File: src/rtl/ulpi_phy_ctrl_if.sv
// rtl/ulpi_phy_ctrl_if.sv - ULPI link/PHY bus bundle
interface ulpi_phy_ctrl_if;
  logic [7:0] data_in;
  logic       stp;
  logic       dir;
  logic       nxt;
  logic [7:0] data_out;

  modport master (output data_in, stp, input dir, nxt, data_out);
  modport slave  (input data_in, stp, output dir, nxt, data_out);
endinterface

File: src/rtl/ulpi_phy_ctrl.sv
// rtl/ulpi_phy_ctrl.sv - ULPI PHY-side controller: TXCMD decode, TX/RX data paths, register access
module ulpi_phy_ctrl #(
  parameter int RX_DEPTH   = 4,
  parameter int TX_NXT_GAP = 0
) (
  input  logic           clock,
  input  logic           reset,
  ulpi_phy_ctrl_if.slave ulpi,
  output logic           tx_valid,
  output logic [7:0]     tx_data,
  output logic           tx_last,
  input  logic           rx_valid,
  input  logic [7:0]     rx_data,
  input  logic           rx_last,
  output logic           rx_ready,
  input  logic [1:0]     linestate,
  output logic [5:0]     reg_addr,
  output logic [7:0]     reg_wdata,
  output logic           reg_we,
  input  logic [7:0]     reg_rdata
);

  localparam int AW = $clog2(RX_DEPTH);

  typedef enum logic [3:0] {
    IDLE, TX, REG_WR, RD_TURN, RD_DATA, RX_TURN, RX_CMD, RX_DATA, TURN_BACK
  } state_t;

  state_t     state, state_next;
  logic       sub, sub_next;
  logic [7:0] tx_hold;
  logic [7:0] gap_cnt;
  logic       gap_hold;
  logic [1:0] ls_q, ls_rep;
  logic       pop, push;

  logic [8:0]  fifo_mem [RX_DEPTH];
  logic [AW:0] wr_ptr, rd_ptr;
  logic        fifo_empty, fifo_full;
  logic [8:0]  head;

  assign fifo_empty = (wr_ptr == rd_ptr);
  assign fifo_full  = (wr_ptr[AW] != rd_ptr[AW]) && (wr_ptr[AW-1:0] == rd_ptr[AW-1:0]);
  assign head       = fifo_mem[rd_ptr[AW-1:0]];
  // Push is blocked while full even if a pop happens the same cycle.
  assign rx_ready   = reset && !fifo_full;
  assign push       = rx_valid && rx_ready;
  assign gap_hold   = (TX_NXT_GAP > 0) && (gap_cnt == 8'(TX_NXT_GAP));

  always_ff @(posedge clock) begin
    if (push) fifo_mem[wr_ptr[AW-1:0]] <= {rx_last, rx_data};
  end

  always_ff @(posedge clock) begin
    if (!reset) begin
      wr_ptr <= '0;
      rd_ptr <= '0;
    end else begin
      if (push) wr_ptr <= wr_ptr + {{AW{1'b0}}, 1'b1};
      if (pop)  rd_ptr <= rd_ptr + {{AW{1'b0}}, 1'b1};
    end
  end

  always_ff @(posedge clock) begin
    if (!reset) begin
      state <= IDLE;
      sub   <= 1'b0;
    end else begin
      state <= state_next;
      sub   <= sub_next;
    end
  end

  // sub qualifies a state: REG_WR data/stp phase, RD_TURN nxt/turnaround,
  // RX_TURN/RX_CMD packet (1) versus line-state-only report or end of packet (0).
  always_comb begin
    state_next = state;
    sub_next   = sub;
    case (state)
      IDLE: begin
        if (!fifo_empty) begin
          state_next = RX_TURN;
          sub_next   = 1'b1;
        end else if (ulpi.data_in[7:6] == 2'b01) begin
          state_next = TX;
        end else if (ulpi.data_in[7:6] == 2'b10) begin
          state_next = REG_WR;
          sub_next   = 1'b0;
        end else if (ulpi.data_in[7:6] == 2'b11) begin
          state_next = RD_TURN;
          sub_next   = 1'b0;
        end else if (ls_q != ls_rep) begin
          state_next = RX_TURN;
          sub_next   = 1'b0;
        end
      end
      TX:        if (ulpi.stp) state_next = IDLE;
      REG_WR: begin
        if (!sub) sub_next = 1'b1;
        else if (ulpi.stp) state_next = IDLE;
      end
      RD_TURN: begin
        if (!sub) sub_next = 1'b1;
        else state_next = RD_DATA;
      end
      RD_DATA:   state_next = IDLE;
      RX_TURN:   state_next = RX_CMD;
      RX_CMD:    state_next = sub ? RX_DATA : TURN_BACK;
      RX_DATA: begin
        if (!fifo_empty && head[8]) begin
          state_next = RX_CMD;
          sub_next   = 1'b0;
        end
      end
      TURN_BACK: state_next = IDLE;
      default:   state_next = IDLE;
    endcase
  end

  always_comb begin
    ulpi.dir      = 1'b0;
    ulpi.nxt      = 1'b0;
    ulpi.data_out = 8'h00;
    tx_valid      = 1'b0;
    tx_data       = 8'h00;
    tx_last       = 1'b0;
    pop           = 1'b0;
    case (state)
      TX: begin
        ulpi.nxt = !gap_hold;
        tx_valid = ulpi.stp || !gap_hold;
        tx_data  = tx_valid ? tx_hold : 8'h00;
        tx_last  = ulpi.stp;
      end
      REG_WR:  ulpi.nxt = !sub;
      RD_TURN: begin
        ulpi.nxt = !sub;
        ulpi.dir = sub;
      end
      RD_DATA: begin
        ulpi.dir      = 1'b1;
        ulpi.data_out = reg_rdata;
      end
      RX_TURN: begin
        ulpi.dir = 1'b1;
        ulpi.nxt = sub;
      end
      RX_CMD: begin
        ulpi.dir      = 1'b1;
        ulpi.data_out = {2'b00, 1'b0, sub, 2'b00, ls_q};
      end
      RX_DATA: begin
        ulpi.dir = 1'b1;
        if (!fifo_empty) begin
          pop           = 1'b1;
          ulpi.nxt      = 1'b1;
          ulpi.data_out = head[7:0];
        end else begin
          ulpi.data_out = {4'b0001, 2'b00, ls_q};
        end
      end
      default: ;
    endcase
  end

  always_ff @(posedge clock) begin
    if (!reset) begin
      tx_hold   <= 8'h00;
      gap_cnt   <= 8'h00;
      reg_addr  <= 6'h00;
      reg_wdata <= 8'h00;
      reg_we    <= 1'b0;
      ls_q      <= 2'b00;
      ls_rep    <= 2'b00;
    end else begin
      ls_q   <= linestate;
      reg_we <= (state == REG_WR) && sub && ulpi.stp;
      case (state)
        IDLE: begin
          if (fifo_empty && ulpi.data_in[7:6] == 2'b01) begin
            tx_hold <= ulpi.data_in;
            gap_cnt <= 8'h00;
          end
          if (fifo_empty && ulpi.data_in[7]) reg_addr <= ulpi.data_in[5:0];
        end
        TX: begin
          if (!ulpi.stp) begin
            if (gap_hold) begin
              gap_cnt <= 8'h00;
            end else begin
              tx_hold <= ulpi.data_in;
              gap_cnt <= gap_cnt + 8'd1;
            end
          end
        end
        REG_WR: if (!sub) reg_wdata <= ulpi.data_in;
        default: ;
      endcase
      if (state == RX_CMD || (state == RX_DATA && fifo_empty)) ls_rep <= ls_q;
    end
  end

endmodule

File: src/flat_wrapper.sv
// flat-port wrapper written by rule: the top's interface ports become plain ports
module ulpi_phy_ctrl_flat 
#(
  parameter int RX_DEPTH   = 4,
  parameter int TX_NXT_GAP = 0
)
  (clock, reset, tx_valid, tx_data, tx_last, rx_valid, rx_data, rx_last, rx_ready, linestate, reg_addr, reg_wdata, reg_we, reg_rdata, ulpi_data_in, ulpi_stp, ulpi_dir, ulpi_nxt, ulpi_data_out);
  ulpi_phy_ctrl_if ulpi_i ();
  input  logic clock;
  input  logic reset;
  output logic tx_valid;
  output logic [7:0] tx_data;
  output logic tx_last;
  input  logic rx_valid;
  input  logic [7:0] rx_data;
  input  logic rx_last;
  output logic rx_ready;
  input  logic [1:0] linestate;
  output logic [5:0] reg_addr;
  output logic [7:0] reg_wdata;
  output logic reg_we;
  input  logic [7:0] reg_rdata;
  input wire logic [$bits(ulpi_i.data_in)-1:0] ulpi_data_in;
  input wire logic [$bits(ulpi_i.stp)-1:0] ulpi_stp;
  output wire logic [$bits(ulpi_i.dir)-1:0] ulpi_dir;
  output wire logic [$bits(ulpi_i.nxt)-1:0] ulpi_nxt;
  output wire logic [$bits(ulpi_i.data_out)-1:0] ulpi_data_out;
  assign ulpi_i.data_in = ulpi_data_in;
  assign ulpi_i.stp = ulpi_stp;
  assign ulpi_dir = ulpi_i.dir;
  assign ulpi_nxt = ulpi_i.nxt;
  assign ulpi_data_out = ulpi_i.data_out;
  ulpi_phy_ctrl #(.RX_DEPTH(RX_DEPTH), .TX_NXT_GAP(TX_NXT_GAP)) u_core (.clock(clock), .reset(reset), .ulpi(ulpi_i), .tx_valid(tx_valid), .tx_data(tx_data), .tx_last(tx_last), .rx_valid(rx_valid), .rx_data(rx_data), .rx_last(rx_last), .rx_ready(rx_ready), .linestate(linestate), .reg_addr(reg_addr), .reg_wdata(reg_wdata), .reg_we(reg_we), .reg_rdata(reg_rdata));
endmodule
File: config.mk
export PLATFORM = asap7
export DESIGN_NAME = ulpi_phy_ctrl_flat
export DESIGN_NICKNAME = d
export VERILOG_FILES = /design/src/rtl/ulpi_phy_ctrl_if.sv /design/src/rtl/ulpi_phy_ctrl.sv /design/src/flat_wrapper.sv
export SDC_FILE = /design/constraint.sdc
export NUM_CORES = 1
export LEC_CHECK = 0
export CELL_PAD_IN_SITES_DETAIL_PLACEMENT = 0
export CELL_PAD_IN_SITES_GLOBAL_PLACEMENT = 1
export CORE_MARGIN = 1
export CORE_UTILIZATION = 45
export CORNER = TC
export CTS_CLUSTER_SIZE = 40
export DETAILED_ROUTE_END_ITERATION = 16
export DONT_BUFFER_PORTS = 1
export GPL_TIMING_DRIVEN = 0
export PLACE_DENSITY_LB_ADDON = 0.1
export SLEW_MARGIN = 25
export SYNTH_ARGS = -nofsm -noshare
export SYNTH_HDL_FRONTEND = slang
export SYNTH_SLANG_ARGS = --single-unit
File: constraint.sdc
# times in ps, capacitances in fF
create_clock -name clock -period 260 [get_ports clock]
set_input_delay 26 -clock clock [delete_from_list [all_inputs] [get_ports clock]]
set_output_delay 26 -clock clock [all_outputs]
set_load 1 [all_outputs]
Word-level counts from Yosys, hierarchy flattened --
Memories as Yosys holds them, arrays and structs flattened. A register that Yosys moved wholly into a read port is not among the register bits. Index checks and enable logic that the tools add are counted.
Operators by class: $add $sub $neg 2, equal/unequal tests 22, muxes and demuxes 34, bitwise operators 1, reduce and logical (&&, ||, !) cells 23
Operator list (number):
- 4-bit 2-to-1 mux | 10
- 8-bit 2-to-1 mux | 4
- 4-bit case mux with 7 select lines | 1
- 8-bit case mux with 3 select lines | 1
- 4-bit by 3-bit == test with 1-bit output, second input constant | 4
- 8-bit case mux with 2 select lines | 1
- 1-bit 2-to-1 mux | 12
- 1-bit logical AND | 9
- 4-bit by 2-bit == test with 1-bit output, second input constant | 2
- 2-bit by 1-bit != test with 1-bit output, second input constant | 4
- 4-bit AND reduction | 2
- 3-bit by 1-bit adder with 3-bit output, second input constant | 2
- 6-bit != test, second input constant | 1
- 5-bit != test, second input constant | 1
- 2-bit == test, second input constant | 2
- 4-bit by 1-bit == test with 1-bit output, second input constant | 1
- 4-bit zero test | 1
- 2-bit 2-to-1 mux | 2
- 1-bit case mux with 4 select lines | 1
- 2-bit AND reduction | 2
- 4-bit OR reduction | 1
- 3-bit == test | 1
- 1-bit zero test | 3
- 3-bit != test, second input constant | 1
- 13 further kinds | 13
Word-level totals: bits in registers 38, bits in writable memories 36, input port bits 31, word-level logic and storage cells 93, memories 1
Memories:
- u_core.fifo_mem | words 4, width 9, read ports 1, clocked after Yosys merged registers in 1, write ports 1, RTL line ulpi_phy_ctrl.sv:37 | logic [8:0] fifo_mem [RX_DEPTH];

Longest topological paths before layout --
Gate-level depths: netlist of the first run.
depth in word-level cells 7, mapped depth 7, mapped depth without buffers 5

Least setup slack after synthesis of the first run --
No wires, ideal clock.
path kind register to register, start reg u_core.wr_ptr[0], end mem u_core.fifo_mem[3][7], library setup time 17.5 ps, arrival 260.3 ps, data required time 242.5 ps, slack -17.8 ps, stages on the path, launching flop included 8, path buffers 2, clock period less this slack 277.8 ps, cells stage by stage DFFHQNx1 > XNOR2x1 > AND3x1 > OR5x1 > BUFx6f > BUFx6f > NAND2x1 > OA21x2
On the way: word-level cells in the longest chain between the ends 7
RTL lines:
- from (decl) | RTL line ulpi_phy_ctrl.sv:38 | logic [AW:0] wr_ptr, rd_ptr;
- from (signal assigned) | RTL line ulpi_phy_ctrl.sv:59 | if (push) wr_ptr <= wr_ptr + {{AW{1'b0}}, 1'b1};
- 2-bit == test | RTL line ulpi_phy_ctrl.sv:43 | assign fifo_full = (wr_ptr[AW] != rd_ptr[AW]) && (wr_ptr[AW-1:0] == rd_ptr[AW-1:0]);
- 1-bit logical AND | RTL line ulpi_phy_ctrl.sv:43
- 1-bit zero test | RTL line ulpi_phy_ctrl.sv:46 | assign rx_ready = reset && !fifo_full;
- 1-bit logical AND | RTL line ulpi_phy_ctrl.sv:46
- 1-bit logical AND | RTL line ulpi_phy_ctrl.sv:47 | assign push = rx_valid && rx_ready;
- 1-bit 2-to-1 mux | RTL line ulpi_phy_ctrl.sv:51 | if (push) fifo_mem[wr_ptr[AW-1:0]] <= {rx_last, rx_data};
- 1-bit 2-to-1 mux (implied by the code) | RTL line ulpi_phy_ctrl.sv:51
- to (decl) | RTL line ulpi_phy_ctrl.sv:37
Parallel ways exist; a longest one is shown, timed or not.

Final worst setup path of the first run --
start reg u_core.wr_ptr[1], end out ulpi_nxt
On the way: word-level cells in the longest chain between the ends 3
RTL lines:
- 3-bit == test | RTL line ulpi_phy_ctrl.sv:42 | assign fifo_empty = (wr_ptr == rd_ptr);
- 1-bit 2-to-1 mux | RTL line ulpi_phy_ctrl.sv:154 | if (!fifo_empty) begin
- 1-bit case mux with 4 select lines | RTL line ulpi_phy_ctrl.sv:128 | case (state)
- to (decl) | RTL line flat_wrapper.sv:26 | output wire logic [$bits(ulpi_i.nxt)-1:0] ulpi_nxt;
No other way between the ends.

==> impl_metrics.tcl, run 1 <==
set metrics [dict create \
    synth_nets 451 \
    place_hpwl_um 814 \
    cap_violations 0 \
    synthCells 420 \
    route.m4.wl_um 112 \
    m3WireLength_um 616 \
    required_ps 234 \
    grt_pass1_vias 3695 \
    reg2reg_depth 10 \
    report.final.hold_viol_count 0 \
    gp_congestion 0.545 \
    powerDensity_mw_per_mm2 19100 \
    area_delta_synth_final_pct 30.7 \
    synth_top_area_share 0.405 \
    vias 4143 \
    clock-root-buffer "BUFx4" \
    p_leak_nw 72.3 \
    grt_pass1_wl_mm 1.83 \
    htreeDepth 3 \
    finalCritPeriodShare 1.24 \
    hp-class "primary input to register" \
    rr_endpoint "u_core.rd_ptr[2]$_SDFFE_PN0P_" \
    cts.path.max_buffers 2 \
    io_pins 67 \
    drt_iter0_drc 78 \
    cts_made_buffers 9 \
    ys_seq_elements 76 \
    placed_cell_area_um2 57.2 \
    crit_path_max_fanout 7 \
    yosysMostFrequentCell "DFFHQNx1" \
    violations "negative setup slack" \
    wire_per_inst_um 2.01 \
    drcViolationCount 0 \
    max_slew_margin 0.783 \
    grt_overflow_total 0 \
    clock_latency_ps 64 \
    seq_area_frac_synth 0.405 \
    m2_length_um 478 \
    setup_tns_ps -2404 \
    avgViaCountPerCell 6.70 \
    dieArea_um2 170 \
    finalNetCount 564 \
    async_reset_ff_frac 0 \
    synthTopCellsByCount "76 x DFFHQNx1, 51 x INVx1, 49 x AO21x1, 48 x NOR2x1, 40 x OA211x2" \
    status "finished with violations" \
    peakVddDrop_mv 8.93 \
    yosys_warnings 1 \
    grt_max_degree 14 \
    timing.final.crit_period_ps 323 \
    syn_avg_cell_area_um2 0.130 \
    diodes 0 \
    cts.reportedPaths.clkPinSlew_ps 24 \
    grtUsageTotal 0.0876 \
    n_fill_cell 614 \
    die_x_um 13.0 \
    ff2ff_setup_slack_ps -62 \
    coreArea_um2 118 \
    fin_ws_ps -62.7 \
    min-delay-start "rx_data[2]" \
    grt_setup_unrepaired "true" \
    port_buffers 0 \
    cp.arrival_ps 297 \
    top_layer_used "M5" \
    cp-end-kind "output port" \
    holdPathStages 3 \
    ant_nets 0 \
    yosys.area.top_type "DFFHQNx1" \
    start_util 0.462 \
    cts_tree "built" \
    stdcell_count 618 \
    routed_wl_mm 1.25 \
    synth_flop_cell "DFFHQNx1" \
    rr_startpoint "u_core.wr_ptr[1]$_SDFFE_PN0P_" \
    rows 40 \
    synth.area.top_cells "DFFHQNx1 41%, OA211x2 8.5%, AO21x1 7.8%" \
    setup_viol 74 \
    synthDistinctLibCells 36 \
    worst_pin_slew_ps 69.4 \
    dpl.cell_count 500 \
    setup.worst_path.class "register to output port" \
    cts_sinks 76 \
    fmax_mhz 3100 \
    worst_setup_path_start_kind "register" \
    fin_total_pwr_w 0.00137 \
    drv_slew 0 \
    clock_skew_ps 4.15 \
    netlist_area_um2 54.7 \
    min_to "u_core.fifo_mem[1][2]$_DFFE_PP_" \
    fin_area_um2 71.5 \
    layout-drive-gt1-share 0.507 \
    first_pass_iters 4 \
    chipHeight_um 13.0 \
]
## cells by family after synthesis
| kind of cell | synth area share |
|---|---|
| AO/OA/AOI/OAI | 0.250 |
| flip-flops | 0.405 |
| XOR/XNOR | 0.0360 |
| AND/OR/NAND/NOR | 0.218 |
| buffers and inverters | 0.0912 |
## layout by cell type (no fill, tap or decap), types with 3 or more instances in the layout
| master | count |
|---|---|
| XOR2x2 | 5 |
| XNOR2x2 | 4 |
| AND5x1 | 3 |
| DFFHQNx2 | 4 |
| BUFx3 | 26 |
| INVx3 | 4 |
| BUFx6f | 24 |
| OR2x4 | 6 |
| AND3x1 | 8 |
| AOI211x1 | 3 |
| OA211x2 | 40 |
| AND5x2 | 3 |
| OR3x1 | 3 |
| AO21x2 | 3 |
| NAND2x2 | 9 |
| BUFx4f | 6 |
| OA21x2 | 14 |
| AND4x1 | 3 |
| NOR2x1 | 29 |
| OAI21x1 | 3 |
| DFFHQNx1 | 72 |
| BUFx12f | 9 |
| BUFx2 | 61 |
| AND2x2 | 12 |
| AO32x1 | 7 |
| NAND2x1 | 25 |
| OR3x2 | 3 |
| INVx1 | 48 |
| NOR2x2 | 19 |
| AO21x1 | 49 |
| BUFx4 | 10 |
## where the power goes
| part | switching [W] | total, W | internal, W |
|---|---|---|---|
| clock network | 0.000130 | 0.000228 | 0.0000977 |
| logic | 0.000251 | 0.000563 | 0.000312 |
| registers | 0.0000726 | 0.000574 | 0.000502 |
| total | 0.000454 | 0.00137 | 0.000912 |
## stage by stage
step / utilization / worst slack, ps / hold WS, ps
2_1_floorplan: - / -12.5 / 27.9
3_3_place_gp: 0.483 / -28.6 / 28.3
3_5_place_dp: 0.483 / -28.8 / 28.4
4_1_cts: 0.555 / -65.5 / 0.124
5_1_grt: 0.604 / -70.7 / 0.00609
6_report: 0.604 / -62.7 / 2.66
## final cells by class
| cell class | instances | area [um^2] | area share |
|---|---|---|---|
| Clock inverter | 4 | 0.379 | 0.00530 |
| Sequential cell | 76 | 22.2 | 0.311 |
| Inverter | 52 | 2.36 | 0.0330 |
| Clock buffer | 12 | 1.31 | 0.0183 |
| Buffer | 24 | 3.53 | 0.0493 |
| Tap cell | 80 | 2.33 | 0.0326 |
| Timing Repair Buffer | 101 | 9.67 | 0.135 |
| Multi-Input combinational cell | 269 | 29.7 | 0.415 |
## critical path, stage by stage (launching register included)
cell and delay [ps]:
DFFHQNx2 77, XNOR2x1 30, AND3x1 21, BUFx6f 20
OA211x2 31, OA33x2 38, NOR2x1 13
## layer usage
layer  vias to the layer above  track usage
M7                           -            0
M1                        1663            -
M2                        2221        0.197
M5                           0       0.0309
M3                         215        0.173
M6                           0            0
M4                          44       0.0285
## worst max path at each step
stage | startpoint | end | slack, ps | cells after the start
after floorplan | u_core.wr_ptr[0]$_SDFFE_PN0P_ | u_core.wr_ptr[2]$_SDFFE_PN0P_ | -13 | 6
after global placement | u_core.rd_ptr[0]$_SDFFE_PN0P_ | u_core.tx_hold[3]$_SDFFE_PN0P_ | -29 | 6
after detailed placement | u_core.rd_ptr[0]$_SDFFE_PN0P_ | u_core.tx_hold[3]$_SDFFE_PN0P_ | -29 | 6
after CTS | u_core.wr_ptr[1]$_SDFFE_PN0P_ | ulpi_nxt | -66 | 6
after global routing | u_core.wr_ptr[1]$_SDFFE_PN0P_ | ulpi_nxt | -71 | 6
final | u_core.wr_ptr[1]$_SDFFE_PN0P_ | ulpi_nxt | -63 | 6
## sequential cells by signal (all words and copies together) (netlist names), named ones only
signal / cells
u_core.fifo_mem: 36
u_core.reg_we: 1
u_core.reg_wdata: 8
u_core.ls_q: 2
u_core.reg_addr: 6
u_core.rd_ptr: 3
u_core.ls_rep: 2
u_core.wr_ptr: 3
u_core.sub: 1
u_core.state: 4
u_core.tx_hold: 8
## repair_timing
item | CTS | global route
resized for setup | 32 | 45
setup buffers | 18 | 28
hold buffers | 48 | 5
hold endpoints to repair | 67 | 11
pin swaps | 11 | 30
gates cloned | 2 | 3
setup endpoints to repair | 76 | 82
Power figures use the tool's default switching activity.
==> run 2, diff against run 1 <==
--- a/config.mk
+++ b/config.mk
@@ -13,7 +13,6 @@
 export CTS_CLUSTER_SIZE = 40
 export DETAILED_ROUTE_END_ITERATION = 16
 export DONT_BUFFER_PORTS = 1
-export GPL_TIMING_DRIVEN = 0
 export PLACE_DENSITY_LB_ADDON = 0.1
 export SLEW_MARGIN = 25
 export SYNTH_ARGS = -nofsm -noshare
==> run 2 against run 1 <==
  * The run still ends with negative setup slack unresolved
  * Total power grew 3.2%
  * Via count grew 0.29%
  * Clock power grew 8%
  * Critical path depth shrank 1
  * Sequential power is essentially flat
  * Cell area shrank 0.35%
  * Largest power group is now combinational cells
==> impl_metrics.tcl, run 2 (synthesized netlist as in run 1, its figures left out) <==
set metrics [dict create \
    status "finished with violations" \
    violations "negative setup slack" \
    hp-class "primary input to register" \
    fin_ws_ps -54.7 \
    finalNetCount 567 \
    chipHeight_um 13.0 \
    vias 4155 \
    mostFrequentLayoutCell "DFFHQNx1" \
    cp-end-kind "output port" \
    routed_wl_mm 1.28 \
    holdPathStages 3 \
    layout-drive-gt1-share 0.518 \
    setup_viol 77 \
    path_cells "XNOR2x2, AND3x4, OA211x2, OA33x2, NOR2x1" \
    grt_max_degree 38 \
    cts_made_buffers 9 \
    slowest_stage "DFFHQNx1" \
    clock_skew_ps 3.68 \
    max_stage_delay_ps 66 \
    p_leak_nw 69.4 \
    grtUsageTotal 0.0951 \
    first_pass_iters 4 \
    die_x_um 13.0 \
    port_buffers 0 \
    coreArea_um2 118 \
    min_to "u_core.fifo_mem[0][8]$_DFFE_PP_" \
    ant_nets 0 \
    max_slew_margin 0.630 \
    dpl.cell_count 515 \
    cap_violations 0 \
    grt_overflow_total 0 \
    grt_setup_unrepaired "true" \
    fin_total_pwr_w 0.00141 \
    cts_tree "built" \
    cp.arrival_ps 289 \
    setup.worst_path.class "register to output port" \
    grt_pass1_wl_mm 1.96 \
    grt_pass1_vias 3951 \
    dieArea_um2 170 \
    cts_sinks 76 \
    start_util 0.462 \
    m2_length_um 483 \
    wire_per_inst_um 2.06 \
    rr_startpoint "u_core.rd_ptr[2]$_SDFFE_PN0P_" \
    setup_tns_ps -1694 \
    worst_setup_path_start_kind "register" \
    cts.path.max_buffers 2 \
    place_hpwl_um 777 \
    powerDensity_mw_per_mm2 19800 \
    peakVddDrop_mv 9.92 \
    diodes 0 \
    largest_reg_flops 36 \
    finalCritPeriodShare 1.21 \
    avgViaCountPerCell 6.69 \
    min-delay-start "rx_last" \
    m3WireLength_um 638 \
    stdcell_count 621 \
    ff2ff_setup_slack_ps -45 \
    reg2reg_depth 9 \
    drv_slew 0 \
    cp-startpoint "u_core.rd_ptr[2]$_SDFFE_PN0P_" \
    hold_slack_ps 3.73 \
    htreeDepth 3 \
    io_pins 67 \
    fmax_mhz 3180 \
    rows 40 \
    final_cell_mix "75 x DFFHQNx1, 60 x BUFx2, 49 x AO21x1" \
    worst_pin_slew_ps 118 \
    drt_iter0_drc 64 \
    area_delta_synth_final_pct 30.3 \
    cts.reportedPaths.clkPinSlew_ps 24 \
    drcViolationCount 0 \
    route.m4.wl_um 122 \
    rr_endpoint "u_core.state[3]$_SDFFE_PN0P_" \
    required_ps 234 \
    gp_congestion 0.542 \
    report.final.hold_viol_count 0 \
    clock_latency_ps 65 \
    timing.final.crit_period_ps 315 \
    clock-root-buffer "BUFx4" \
    crit_path_max_fanout 6 \
]
## run 2: cell count changes in the layout (fill, tap and decap cells not counted), moves of 3 or more
cell,previous run,this run
BUFx12f,9,1
BUFx3,26,39
BUFx4f,6,2
BUFx6f,24,29
DFFHQNx1,72,75
DFFHQNx2,4,1
NOR2x1,29,24
NOR2x2,19,24
## run 2: routing by layer
metal	GRT usage	up-vias	share of wire
M1	-	1663	-
M2	0.200	2239	0.38
M6	0	0	0
M5	0.0282	0	0.028
M4	0.0330	42	0.095
M7	0	-	0
M3	0.201	211	0.50
## run 2: where the power goes
part           internal, W  switching, W  total (W)
Combinational     0.000329      0.000261   0.000589
Clock             0.000115      0.000130   0.000246
Sequential        0.000501     0.0000724   0.000574
## run 2: cell type report
type | instances | area [um^2]
Clock buffer | 13 | 1.56
Clock inverter | 3 | 0.306
Fill cell | 611 | 47.1
Inverter | 52 | 2.36
Multi-Input combinational cell | 268 | 30.3
Sequential cell | 76 | 22.2
Tap cell | 80 | 2.33
Timing Repair Buffer | 129 | 12.3
## run 2: worst max-delay path by stage
stage               slack [ps]  cells past startpoint                            end
floorplan                  -13                      6  u_core.wr_ptr[2]$_SDFFE_PN0P_
finish                     -55                      5                       ulpi_nxt
detailed placement         -11                      5   u_core.state[0]$_SDFFE_PN0P_
global placement            -9                      5   u_core.state[0]$_SDFFE_PN0P_
global route               -63                      5                       ulpi_nxt
CTS                        -56                      5                       ulpi_nxt
## run 2: what timing repair did
item	4_1_cts	5_1_grt
hold buffers	54	5
cloned	11	0
pin swaps	27	13
setup buffers	17	9
resized for setup	46	35
endpoints found under the setup margin	68	79
hold endpoints to repair	76	12
## run 2: worst max-delay path: cells and delay by family, from the launching register on
family	cells	cell delay (ps)
simple gates	2	42
compound gates	2	71
xor+xnor	1	44
flops	1	66
## run 2: per-stage QoR
| stage | utilization | setup WS [ps] | instance area [um^2] |
|---|---|---|---|
| finish | 0.602 | -54.7 | 71.3 |
| global route | 0.602 | -63.5 | 71.3 |
| detailed placement | 0.493 | -11.4 | 58.4 |
| floorplan | - | -12.5 | 54.9 |
| global placement | 0.493 | -8.89 | 58.4 |
| CTS | 0.580 | -55.8 | 68.7 |
==> run 3, diff against run 2 <==
--- a/config.mk
+++ b/config.mk
@@ -7,6 +7,7 @@
 export LEC_CHECK = 0
 export CELL_PAD_IN_SITES_DETAIL_PLACEMENT = 0
 export CELL_PAD_IN_SITES_GLOBAL_PLACEMENT = 1
+export CORE_ASPECT_RATIO = 1.2
 export CORE_MARGIN = 1
 export CORE_UTILIZATION = 45
 export CORNER = TC
==> run 3 against run 2 <==
  * The flow still finishes with violations (negative setup slack)
  * Worst hold slack worse by 1.6 ps
  * Core utilization down 0.77 points
  * Final cell count decreased by 0.48%
  * Largest power group unchanged
  * Clock power down 3%
  * Flip-flop and latch count did not move
  * Sequential share of layout area up 0.35 points
  * Non-clock buffer count fell by 11
  * Largest cell class unchanged
  * Setup slack got worse by 7.1 ps
  * Register-to-register slack better by 21 ps
  * Critical endpoint is now ulpi_data_out[7]
==> impl_metrics.tcl, run 3 (synthesized netlist as in run 1, its figures left out) <==
set metrics [dict create \
    required_ps 234 \
    largest_reg_flops 36 \
    violations "negative setup slack" \
    grt_pass1_vias 3844 \
    cp-end-kind "output port" \
    reg2reg_depth 8 \
    chipHeight_um 14.1 \
    timing.final.crit_period_ps 322 \
    place_hpwl_um 799 \
    powerDensity_mw_per_mm2 20100 \
    layout-drive-gt1-share 0.517 \
    diodes 0 \
    vias 4152 \
    peakVddDrop_mv 7.42 \
    grt_pass1_wl_mm 1.91 \
    status "finished with violations" \
    grt_setup_unrepaired "true" \
    setup.worst_path.class "register to output port" \
    grt_max_degree 38 \
    first_pass_iters 3 \
    port_buffers 0 \
    cp.arrival_ps 296 \
    ant_nets 0 \
    fmax_mhz 3110 \
    holdPathStages 3 \
    regArea_um2 22.2 \
    worst_pin_slew_ps 115 \
    multi_input_area_um2 30.6 \
    hp-class "primary input to register" \
    setup_viol 76 \
    grt_overflow_total 0 \
    wire_per_inst_um 2.01 \
    final_cell_mix "74 x DFFHQNx1, 53 x BUFx2, 49 x AO21x1" \
    clock_latency_ps 64 \
    fin_ws_ps -61.8 \
    n_fill_cell 631 \
    cts_made_buffers 9 \
    routed_wl_mm 1.24 \
    setup_tns_ps -1640 \
    cts_sinks 76 \
    worst_setup_path_start_kind "register" \
    coreArea_um2 119 \
    gp_congestion 0.569 \
    dp_slack_ps -10.4 \
    start_util 0.461 \
    cts.path.max_buffers 2 \
    cap_violations 0 \
    drt_iter0_drc 83 \
    crit_path_max_fanout 7 \
    p_leak_nw 67.0 \
    die_x_um 12.1 \
    clock-root-buffer "BUFx4" \
    max_slew_margin 0.640 \
    finalNetCount 556 \
    cts_tree "built" \
    dpl.cell_count 524 \
    avgViaCountPerCell 6.72 \
    report.final.hold_viol_count 0 \
    mostFrequentLayoutCell "DFFHQNx1" \
    rows 44 \
    drv_slew 0 \
    fin_total_pwr_w 0.00142 \
    dieArea_um2 170 \
    stdcell_count 618 \
    htreeDepth 3 \
    cts.reportedPaths.clkPinSlew_ps 25 \
    finalCritPeriodShare 1.24 \
    io_pins 67 \
    clock_skew_ps 3.63 \
    grtUsageTotal 0.0892 \
    area_delta_synth_final_pct 28.9 \
    drcViolationCount 0 \
]
==> run 3: changes by cell type in the layout (fill, tap and decap cells not counted), moves of 2 or more <==
cell    change
BUFx2       -7
NOR2x1      -4
NOR2x2      +4
BUFx6f      -3
INVx5       +2
INVx6       -2
==> run 3: area by class of cell <==
type / instances / share of cell area
Inverter: 52 / 0.0333
Timing Repair Buffer: 118 / 0.157
Tap cell: 88 / 0.0364
Multi-Input combinational cell: 268 / 0.433
Sequential cell: 76 / 0.315
Clock inverter: 4 / 0.00496
Clock buffer: 12 / 0.0205
==> run 3: layer usage <==
metal	vias up	global-route usage	wire, um
M1	1643	-	-
M4	34	0.0309	97
M3	199	0.190	648
M7	-	0	0
M2	2276	0.185	463
M5	0	0.0267	33
M6	0	0	0
==> run 3: path summary, 6_finish.rpt <==
kind                                                   endpoint                            start  slack (ps)
worst max-delay path                           ulpi_data_out[7]    u_core.rd_ptr[2]$_SDFFE_PN0P_         -62
worst min-delay path            u_core.fifo_mem[2][1]$_DFFE_PP_                       rx_data[1]           2
worst max register to register  u_core.fifo_mem[0][6]$_DFFE_PP_    u_core.rd_ptr[2]$_SDFFE_PN0P_         -24
worst min register to register  u_core.fifo_mem[3][4]$_DFFE_PP_  u_core.fifo_mem[3][4]$_DFFE_PP_          65
==> run 3: stage by stage <==
step	hold slack (ps)	instance area, um^2	utilization
6_report	2.09	70.5	0.594
4_1_cts	0.0414	67.4	0.568
3_3_place_gp	28.2	58.6	0.494
3_5_place_dp	27.5	58.6	0.494
5_1_grt	0.0284	70.5	0.594
2_1_floorplan	27.9	54.9	-
==> run 3: repair_timing <==
item / in CTS / in global routing
setup buffers: 12 / 8
pin swaps: 27 / 20
hold buffers: 46 / 7
setup endpoints to repair: 65 / 78
cloned: 5 / 2
hold endpoints to repair: 76 / 22
gates resized for setup: 46 / 35
==> run 3: report_power, final <==
part,internal (W),leakage (nW),switching (W)
sequential,0.000502,17.2,0.0000777
clock,0.000109,2.23,0.000129
combinational,0.000340,47.5,0.000258
==> run 3: worst max-delay path: stages, from the launching register on <==
cell      delay [ps]
DFFHQNx1          64
BUFx3             26
XOR2x2            27
BUFx3             19
OR3x1             32
BUFx3             27
AO32x1            35
